==> src/rtl/fullsub_serial_46.sv <==
// fullsub_serial_46
// Digit-serial subtractor: diff = a - b - bin (mod 2^WIDTH), computed DIGIT
// bits per clock through a DIGIT-wide ripple-borrow slice. One operation
// takes N = WIDTH/DIGIT RUN cycles.
//
// Handshake (valid/ready style): start is the request and is only looked at
// while busy is low (state IDLE). The edge that sees start=1 in IDLE accepts
// the operands. busy is high for the N cycles that follow that edge. At the
// N-th edge the results load, busy drops, and done pulses for one cycle.
// start seen while busy is ignored, and nothing is queued.
//
// Ports:
//   clk    rising-edge clock
//   rst_n  asynchronous active-low reset
//   start  request, sampled only in IDLE
//   a, b   minuend / subtrahend, captured on an accepted start
//   bin    borrow into bit 0, captured on an accepted start
//   busy   operation in progress
//   done   one-cycle pulse, result registers freshly loaded
//   diff   a - b - bin mod 2^WIDTH, held until the next completion
//   borr   borrow out of the MSB (unsigned a < b + bin)
//   ovf    signed overflow (borrow into MSB xor borrow out of MSB)
module fullsub_serial_46 #(
   parameter int WIDTH = 8,
   parameter int DIGIT = 1
) (
   input  logic             clk,
   input  logic             rst_n,
   input  logic             start,
   input  logic [WIDTH-1:0] a,
   input  logic [WIDTH-1:0] b,
   input  logic             bin,
   output logic             busy,
   output logic             done,
   output logic [WIDTH-1:0] diff,
   output logic             borr,
   output logic             ovf
);

   localparam int N  = WIDTH / DIGIT;
   localparam int CW = (N > 1) ? $clog2(N) : 1;

   if ((WIDTH < 1) || (DIGIT < 1) || ((WIDTH % DIGIT) != 0)) begin : g_bad_params
      $error("fullsub_serial_46: DIGIT must be >= 1 and divide WIDTH");
   end

   typedef enum logic {
      IDLE = 1'b0,
      RUN  = 1'b1
   } state_t;

   state_t           state, state_nx;
   logic [WIDTH-1:0] a_sh, b_sh, res_sh, res_nx;
   logic             brw;
   logic [CW-1:0]    cnt;
   logic             last;
   logic [DIGIT-1:0] sd;
   logic [DIGIT:0]   chain;

   assign busy = (state == RUN);
   assign last = (cnt == CW'(N - 1));

   // Ripple-borrow slice over the low DIGIT bits of the shifted operands.
   // chain[i] is the borrow into bit i of the slice.
   always_comb begin
      sd       = '0;
      chain    = '0;
      chain[0] = brw;
      for (int i = 0; i < DIGIT; i++) begin
         sd[i]      = a_sh[i] ^ b_sh[i] ^ chain[i];
         chain[i+1] = (~a_sh[i] & b_sh[i]) | (~(a_sh[i] ^ b_sh[i]) & chain[i]);
      end
   end

   // New diff digits enter from the MSB side, so after N shifts the first
   // digit computed ends up at bit 0.
   always_comb begin
      res_nx = (res_sh >> DIGIT) | (WIDTH'(sd) << (WIDTH - DIGIT));
   end

   // Next-state logic
   always_comb begin
      state_nx = state;
      case (state)
         IDLE:    if (start) state_nx = RUN;
         RUN:     if (last)  state_nx = IDLE;
         default: state_nx = IDLE;
      endcase
   end

   always_ff @(posedge clk or negedge rst_n) begin
      if (!rst_n) begin
         state <= IDLE;
      end else begin
         state <= state_nx;
      end
   end

   // Datapath and result registers
   always_ff @(posedge clk or negedge rst_n) begin
      if (!rst_n) begin
         a_sh   <= '0;
         b_sh   <= '0;
         res_sh <= '0;
         brw    <= 1'b0;
         cnt    <= '0;
         done   <= 1'b0;
         diff   <= '0;
         borr   <= 1'b0;
         ovf    <= 1'b0;
      end else begin
         done <= 1'b0;
         case (state)
            IDLE: begin
               if (start) begin
                  a_sh <= a;
                  b_sh <= b;
                  brw  <= bin;
                  cnt  <= '0;
               end
            end
            RUN: begin
               a_sh   <= a_sh >> DIGIT;
               b_sh   <= b_sh >> DIGIT;
               brw    <= chain[DIGIT];
               res_sh <= res_nx;
               cnt    <= cnt + CW'(1);
               if (last) begin
                  // In the final digit the top slice bit is the word MSB, so
                  // chain[DIGIT-1] is the borrow into the MSB.
                  diff <= res_nx;
                  borr <= chain[DIGIT];
                  ovf  <= chain[DIGIT-1] ^ chain[DIGIT];
                  done <= 1'b1;
                  cnt  <= '0;
               end
            end
            default: ;
         endcase
      end
   end

endmodule

==> config.mk <==
export PLATFORM = asap7
export DESIGN_NAME = fullsub_serial_46
export DESIGN_NICKNAME = d
export VERILOG_FILES = /design/src/rtl/fullsub_serial_46.sv
export SDC_FILE = /design/constraint.sdc
export NUM_CORES = 1
export LEC_CHECK = 0
export BUFFER_PORTS_ARGS = -buffer_cell BUFx2_ASAP7_75t_R
export CAP_MARGIN = 20
export CORE_ASPECT_RATIO = 0.75
export CORE_MARGIN = 2
export CORE_UTILIZATION = 40
export CORNER = BC
export CTS_BUF_LIST = BUFx8_ASAP7_75t_R BUFx16f_ASAP7_75t_R
export CTS_CLUSTER_DIAMETER = 10
export CTS_CLUSTER_SIZE = 40
export DETAILED_ROUTE_END_ITERATION = 7
export PLACE_DENSITY = 0.72
export SYNTH_ARGS = -nofsm -noshare
export SYNTH_HDL_FRONTEND = slang
export SYNTH_SLANG_ARGS = --single-unit
export TNS_END_PERCENT = 30
==> constraint.sdc <==
# times in ps, capacitances in fF
create_clock -name clk -period 170 [get_ports clk]
set_input_delay 17 -clock clk [delete_from_list [all_inputs] [get_ports clk]]
set_output_delay 17 -clock clk [all_outputs]
set_load 1 [all_outputs]
==> results.json, run 1 <==
{
  "hold_viol": 0,
  "ys_top_cells_by_area": "DFFASRHQNx1, NAND2x1, AOI21x1",
  "synthesis.area_um2": 26.8,
  "p_per_area_nw_per_um2": 51400,
  "yosys.area.top_type": "DFFASRHQNx1",
  "viasPerCell": 5.85,
  "slowest_stage": "DFFASRHQNx1",
  "crit_chain": "BUFx6f -> INVx4 -> BUFx12f -> BUFx6f",
  "dr.pass1.iters": 3,
  "vias": 1760,
  "crit_required_ps": 153,
  "critPathBufInv": 4,
  "max_freq_mhz": 6060,
  "cpMostUsedCell": "BUFx6f",
  "hpwl_um": 353,
  "final_cell_mix": "DFFASRHQNx1, TIEHIx1, BUFx2",
  "crit_path_max_incr_delay_ps": 49,
  "worst_pin_slew_ps": 129,
  "path_max_fanout": 17,
  "ys_ff_latch": 39,
  "clock_latency_ps": 36,
  "root_buffer": "BUFx8",
  "ioPinCount": 32,
  "drtIter0Drc": 95,
  "die_h_um": 11.1,
  "grt_pass1_vias": 1578,
  "fin_crit_ps": 165,
  "synthToLayoutAreaGrowth_pct": 26.2,
  "grt_pass1_wl_um": 787,
  "critPathLaunchType": "flop",
  "drv_cap": 0,
  "dr_wl_m3_um": 209,
  "path_clk_slew_ps": 11,
  "nNetsFinal": 271,
  "dieArea_um2": 149,
  "route.detailed.drc": 0,
  "period_share_pct": 97.0,
  "final_antenna_net_count": 0,
  "gp_congestion": 0.533,
  "yosys.area.top_type_share_pct": 55.1,
  "worstSetupPathType": "reg -> out",
  "status": "finished, final reports clean",
  "setup_violations": 0,
  "gr-usage-all-layers_pct": 4.13,
  "instances_no_fill": 301,
  "die_width_um": 13.5,
  "ctsLongestPathBuffers": 2,
  "layout-drive-gt1-share_pct": 40.2,
  "irDropWorstVdd_v": 0.0101,
  "placed_cells": 287,
  "cp_top_family": "buffers and inverters",
  "tritoncts": "done",
  "start_util_pct": 42.3,
  "slew_violations": 0,
  "relSlewSlack_pct": 59.8,
  "avgSynthCellArea_um2": 0.158,
  "m2Wirelength_um": 211,
  "leakagePower_uw": 0.0166,
  "rows": 25,
  "top_layer": "M5",
  "ys_seq_area_share_pct": 55.1,
  "wl_per_cell_um": 1.64,
  "hp-class": "in -> async",
  "yosys_warnings": 1,
  "core_area_um2": 63.4,
  "wl_m4_um": 53,
  "synth_cells": 170,
  "finClkSkew_ps": 1.72,
  "setup_tns_ps": 0,
  "diodes": 0,
  "cts_made_buffers": 5,
  "grt-ovfl-total": 0,
  "grt_start_max_net_pins": 40,
  "synth_cell_type_count": 22,
  "cp-end-kind": "primary output",
  "crit_arrival_ps": 148,
  "grt_setup_unrepaired": "false",
  "cts_max_level": 2,
  "portBuffers": 31,
  "clkSinkCount": 39,
  "wl_um": 494
}
-- synthesized netlist by cell type (all sizes together) --
cell type / instances
AND2: 6
AO21: 3
AOI21: 17
BUF: 10
DFFASRHQN: 39
FA: 1
INV: 23
NAND2: 24
NOR2: 1
OA21: 13
OA211: 17
OA31: 1
OAI21: 1
OR2: 9
OR3: 1
OR4: 1
TIEHI: 1
XNOR2: 1
XOR2: 1
-- metrics by stage --
step / hold slack (ps) / worst slack (ps) / utilization, % / area, um^2 / power, uW
4_1_cts: 0.103 / 0.702 / 53.0 / 33.6 / 1730
3_5_place_dp: 37.8 / 12.8 / 50.6 / 32.1 / 1450
3_3_place_gp: 37.4 / 15.6 / 50.6 / 32.1 / 1440
6_report: 1.65 / 5.02 / 53.4 / 33.9 / 1740
5_1_grt: 3.52 / 0.547 / 53.4 / 33.9 / 1800
2_1_floorplan: 0.0965 / 10.8 / - / 28.5 / 1300
-- power by group --
group | internal [uW] | total (uW) | switching, uW
clock network | 138 | 255 | 118
logic | 423 | 774 | 351
registers | 600 | 712 | 112
total | 1160 | 1740 | 580
-- final cells by class --
| type | instances | area, um^2 |
|---|---|---|
| Clock buffer | 5 | 0.875 |
| Clock inverter | 3 | 0.146 |
| Fill cell | 348 | 29.5 |
| Inverter | 23 | 1.06 |
| Multi-Input combinational cell | 97 | 10.1 |
| Sequential cell | 39 | 14.8 |
| Tap cell | 50 | 1.46 |
| Tie cell | 39 | 1.71 |
| Timing Repair Buffer | 45 | 3.75 |
-- path summary, 6_finish.rpt --
path / startpoint / endpoint / slack (ps) / cells past startpoint
setup reg to reg: busy / borr / 9 / 5
max in group asynchronous: rst_n / brw / 143 / 1
setup / recovery: busy / busy / 5 / 4
hold / removal: rst_n / done / 2 / 1
min in group clk: bin / brw / 7 / 4
hold reg to reg: a_sh[1] / a_sh[0] / 38 / 1
-- cells by family after synthesis --
| kind of cell | share of synthesized area, % |
|---|---|
| adder cells (fa/ha/maj) | 0.760 |
| buffers and inverters | 7.12 |
| other | 0.163 |
| AO/OA/AOI/OAI | 21.9 |
| flip-flops | 55.1 |
| XOR/XNOR | 1.20 |
| AND/OR/NAND/NOR | 13.7 |
-- repair_timing --
| item | in CTS | in global routing |
|---|---|---|
| gates cloned | 1 | 0 |
| pin swaps | 0 | 0 |
| gates resized for setup | 4 | 6 |
| setup buffers | 2 | 1 |
| hold buffers | 1 | 1 |
| hold endpoints to repair | 1 | 1 |
| endpoints found under the setup margin | 1 | 9 |
-- flip-flops by register name, indices dropped and copies added, names as in the netlist --
signal / count
a_sh: 8
b_sh: 8
borr: 1
brw: 1
busy: 1
cnt: 3
diff: 8
done: 1
ovf: 1
res_sh: 7
-- metal layers --
metal / track usage (%) / vias up
M1: - / 667
M2: 10.0 / 966
M3: 6.56 / 102
M4: 2.05 / 25
M5: 1.81 / 0
M6: 0 / 0
M7: 0 / -
-- worst register-to-register path: stages, from the launching register on --
cell and delay, ps:
DFFASRHQNx1 49, BUFx3 19, OR4x1 30, BUFx3 22, AND2x2 20, AOI21x1 9
Power figures use the tool's default switching activity.
==> run 2, diff against run 1 <==
Settings changed: CORE_UTILIZATION 40 to 50, PLACE_DENSITY 0.72 to 0.84.
==> results.json, run 2 (synthesized netlist as in run 1, its figures left out) <==
{
  "layout-drive-gt1-share_pct": 38.9,
  "p_per_area_nw_per_um2": 51000,
  "path_max_fanout": 22,
  "final_antenna_net_count": 0,
  "reg_top3": "a_sh x8, b_sh x8, diff x8",
  "vias": 1734,
  "grt-ovfl-total": 0,
  "crit_required_ps": 153,
  "tritoncts": "done",
  "setup_violations": 0,
  "wl_m4_um": 44,
  "worst_pin_slew_ps": 130,
  "max_freq_mhz": 6070,
  "finClkSkew_ps": 1.53,
  "fin_crit_ps": 165,
  "nNetsFinal": 267,
  "hpwl_um": 342,
  "hold_ws_ps": 0.475,
  "slowest_stage": "DFFASRHQNx1",
  "dr_wl_m3_um": 219,
  "slew_violations": 0,
  "grt_start_max_net_pins": 40,
  "dp_slack_ps": 13.3,
  "setup_slack_ps": 5.17,
  "cp_top_family": "buffers and inverters",
  "critPathLaunchType": "flop",
  "drv_cap": 0,
  "core_area_um2": 49.7,
  "setup_tns_ps": 0,
  "status": "finished, final reports clean",
  "ctsLongestPathBuffers": 2,
  "cts_made_buffers": 5,
  "diodes": 0,
  "num-fill-cells": 272,
  "drtIter0Drc": 88,
  "crit_path_max_incr_delay_ps": 49,
  "placed_area_um2": 31.9,
  "die_width_um": 12.5,
  "gr-usage-all-layers_pct": 4.74,
  "die_h_um": 10.3,
  "crit_chain": "BUFx6f -> INVx2 -> BUFx2",
  "grt_pass1_vias": 1679,
  "start_util_pct": 54.0,
  "dieArea_um2": 129,
  "m2Wirelength_um": 168,
  "viasPerCell": 5.96,
  "root_buffer": "BUFx8",
  "final_cell_area_um2": 33.2,
  "instances_no_fill": 291,
  "rows": 22,
  "worstSetupPathType": "reg -> out",
  "hp-class": "in -> async",
  "crit_arrival_ps": 148,
  "relSlewSlack_pct": 59.2,
  "hold_viol": 0,
  "clkSinkCount": 39,
  "route.detailed.drc": 0,
  "cts_max_level": 2,
  "path_clk_slew_ps": 11,
  "leakagePower_uw": 0.0160,
  "portBuffers": 31,
  "grt_pass1_wl_um": 801,
  "ctsResizeCount": 0,
  "irDropWorstVdd_v": 0.0154,
  "period_share_pct": 97.0,
  "cp-end-kind": "primary output",
  "dr.pass1.iters": 4,
  "final_cell_mix": "DFFASRHQNx1, TIEHIx1, BUFx2",
  "wl_per_cell_um": 1.58,
  "clock_latency_ps": 36,
  "ioPinCount": 32,
  "synthToLayoutAreaGrowth_pct": 23.7,
  "placed_cells": 280,
  "gp_congestion": 0.539,
  "critPathBufInv": 3,
  "wl_um": 461
}
-- run 2: cell count changes in the layout (fill, tap and decap cells not counted) --
cell / change
BUFx3: -4
BUFx12f: -1
BUFx6f: +1
INVx1: +1
INVx4: -1
-- run 2: repair_timing --
action | 4_1_cts | 5_1_grt
hold buffers | 2 | 0
endpoints found under the hold margin | 2 | 0
setup buffers | 0 | 1
setup endpoints to repair | 0 | 1
-- run 2: area by class of cell --
cell class,count,area (um^2),area share (%)
tie cells,39,1.71,5.14
multi-input cells,97,10.1,30.4
well taps,44,1.28,3.86
flip-flops and latches,39,14.8,44.5
repair buffers,41,3.28,9.88
clock inverters,3,0.146,0.439
inverters,23,1.02,3.07
clock buffers,5,0.875,2.64
-- run 2: metrics by stage --
stage / total power [uW] / util (%)
floorplan: 1300 / -
global placement: 1430 / 64.3
detailed placement: 1440 / 64.3
CTS: 1700 / 66.6
global route: 1760 / 66.8
finish: 1690 / 66.8
-- run 2: where the power goes --
group	total (uW)	switching, uW	internal (uW)	leakage (uW)
Sequential	711	111	600	0.00460
Combinational	728	337	391	0.0105
Clock	254	116	138	0.000826
Total	1690	564	1130	0.0160
-- run 2: worst paths after layout --
| kind | start | to | slack [ps] | depth (start not counted) |
|---|---|---|---|---|
| max in group asynchronous | rst_n | b_sh[3] | 140 | 1 |
| min reg2reg | a_sh[2] | a_sh[1] | 36 | 1 |
| max | busy | busy | 5 | 3 |
| max reg2reg | cnt[0] | diff[6] | 12 | 3 |
| min in group clk | bin | brw | 8 | 4 |
| min | rst_n | a_sh[6] | 0.5 | 1 |
-- run 2: per-layer routing --
layer	vias to the layer above	part of all wire (%)	track usage [%]
M2	928	36	10.9
M7	-	0	0
M5	0	6.1	2.53
M6	0	0	0
M3	117	48	8.49
M4	30	9.5	1.54
M1	659	-	-
==> run 3, diff against run 2 <==
Settings changed: MAX_ROUTING_LAYER from default to M5.
==> results.json, run 3 (synthesized netlist as in run 1, its figures left out) <==
{
  "nNetsFinal": 266,
  "placed_area_um2": 31.9,
  "portBuffers": 31,
  "final_cell_area_um2": 33.1,
  "root_buffer": "BUFx8",
  "cts_made_buffers": 5,
  "path_max_fanout": 22,
  "irDropWorstVdd_v": 0.0156,
  "gp_congestion": 0.585,
  "start_util_pct": 54.0,
  "crit_required_ps": 153,
  "tritoncts": "done",
  "vias": 1734,
  "wl_per_cell_um": 1.57,
  "hpwl_um": 345,
  "finClkSkew_ps": 2.04,
  "route.detailed.drc": 0,
  "rows": 22,
  "instances_no_fill": 290,
  "placed_cells": 280,
  "drtIter0Drc": 67,
  "crit_arrival_ps": 143,
  "grt_setup_unrepaired": "false",
  "ioPinCount": 32,
  "m2Wirelength_um": 162,
  "wl_m4_um": 44,
  "clkSinkCount": 39,
  "grt_pass1_vias": 1649,
  "slew_violations": 0,
  "crit_path_max_incr_delay_ps": 49,
  "grt_start_max_net_pins": 40,
  "cp-end-kind": "primary output",
  "cts_max_level": 2,
  "gr-usage-all-layers_pct": 6.08,
  "die_h_um": 10.3,
  "dr_wl_m3_um": 208,
  "drv_cap": 0,
  "hold_ws_ps": 1.30,
  "critPathBufInv": 3,
  "wl_um": 455,
  "status": "finished, final reports clean",
  "max_freq_mhz": 6250,
  "clock_latency_ps": 36,
  "critPathLaunchType": "flop",
  "ctsLongestPathBuffers": 2,
  "path_clk_slew_ps": 11,
  "cp_top_family": "buffers and inverters",
  "dr.pass1.iters": 2,
  "diodes": 0,
  "grt_pass1_wl_um": 774,
  "viasPerCell": 5.98,
  "hp-class": "in -> async",
  "layout-drive-gt1-share_pct": 38.6,
  "period_share_pct": 94.1,
  "die_width_um": 12.5,
  "relSlewSlack_pct": 59.3,
  "postCtsSetupRepairBufs": 0,
  "fin_crit_ps": 160,
  "worst_pin_slew_ps": 130,
  "reg_top3": "a_sh x8, b_sh x8, diff x8",
  "setup_violations": 0,
  "dieArea_um2": 129,
  "final_cell_mix": "DFFASRHQNx1, TIEHIx1, BUFx2",
  "core_area_um2": 49.7,
  "utilization_pct": 66.6,
  "crit_chain": "BUFx6f -> INVx3 -> BUFx2",
  "worstSetupPathType": "reg -> out",
  "grt-ovfl-total": 0,
  "leakagePower_uw": 0.0159,
  "setup_tns_ps": 0,
  "p_per_area_nw_per_um2": 50900,
  "slowest_stage": "DFFASRHQNx1",
  "final_antenna_net_count": 0,
  "hold_viol": 0,
  "synthToLayoutAreaGrowth_pct": 23.4
}
-- run 3: cell types whose count changed in the layout (fill, tap and decap cells not counted) --
cell	before	now
BUFx3	5	4
INVx3	0	1
INVx2	2	1
-- run 3: per-stage QoR --
stage	power [uW]	worst slack, ps
floorplan	1300	10.8
global placement	1430	16.0
detailed placement	1440	12.6
CTS	1690	5.09
global route	1750	4.69
finish	1690	10.0
-- run 3: repair_timing --
action,in CTS,in global routing
setup endpoints to repair,0,1
endpoints found under the hold margin,2,0
gates resized for setup,0,1
hold buffers,2,0
-- run 3: final timing paths --
check,startpoint,endpoint,slack [ps],cells past startpoint
setup / recovery,busy,busy,10,3
setup reg to reg,cnt[1],diff[6],11,3
hold reg to reg,a_sh[2],a_sh[1],36,1
max in group asynchronous,rst_n,b_sh[2],141,1
min in group clk,b[0],b_sh[0],7,4
hold / removal,rst_n,a_sh[7],1,1
-- run 3: worst register-to-register path, stage delays in order, from the launching register on --
cell and delay (ps):
DFFASRHQNx1 51, OR4x1 32, INVx1 34, OA21x2 29
-- run 3: final cells by class --
class | instances | area [um^2]
fillers | 250 | 16.6
flip-flops and latches | 39 | 14.8
multi-input cells | 97 | 10.1
repair buffers | 40 | 3.19
tie cells | 39 | 1.71
well taps | 44 | 1.28
inverters | 23 | 1.04
clock buffers | 5 | 0.875
clock inverters | 3 | 0.146
-- run 3: where the power goes --
part | switching (uW) | total [uW] | internal [uW] | leakage, uW
Sequential | 112 | 713 | 600 | 0.00460
Combinational | 333 | 719 | 386 | 0.0105
Clock | 115 | 253 | 138 | 0.000826
Total | 561 | 1690 | 1120 | 0.0159
-- run 3: layer usage --
metal	track usage [%]	up-vias	share of wire [%]
M6	-	0	0
M1	-	657	-
M3	7.86	107	46
M7	-	-	0
M2	10.6	940	36
M5	3.25	0	8.8
M4	1.57	30	9.7
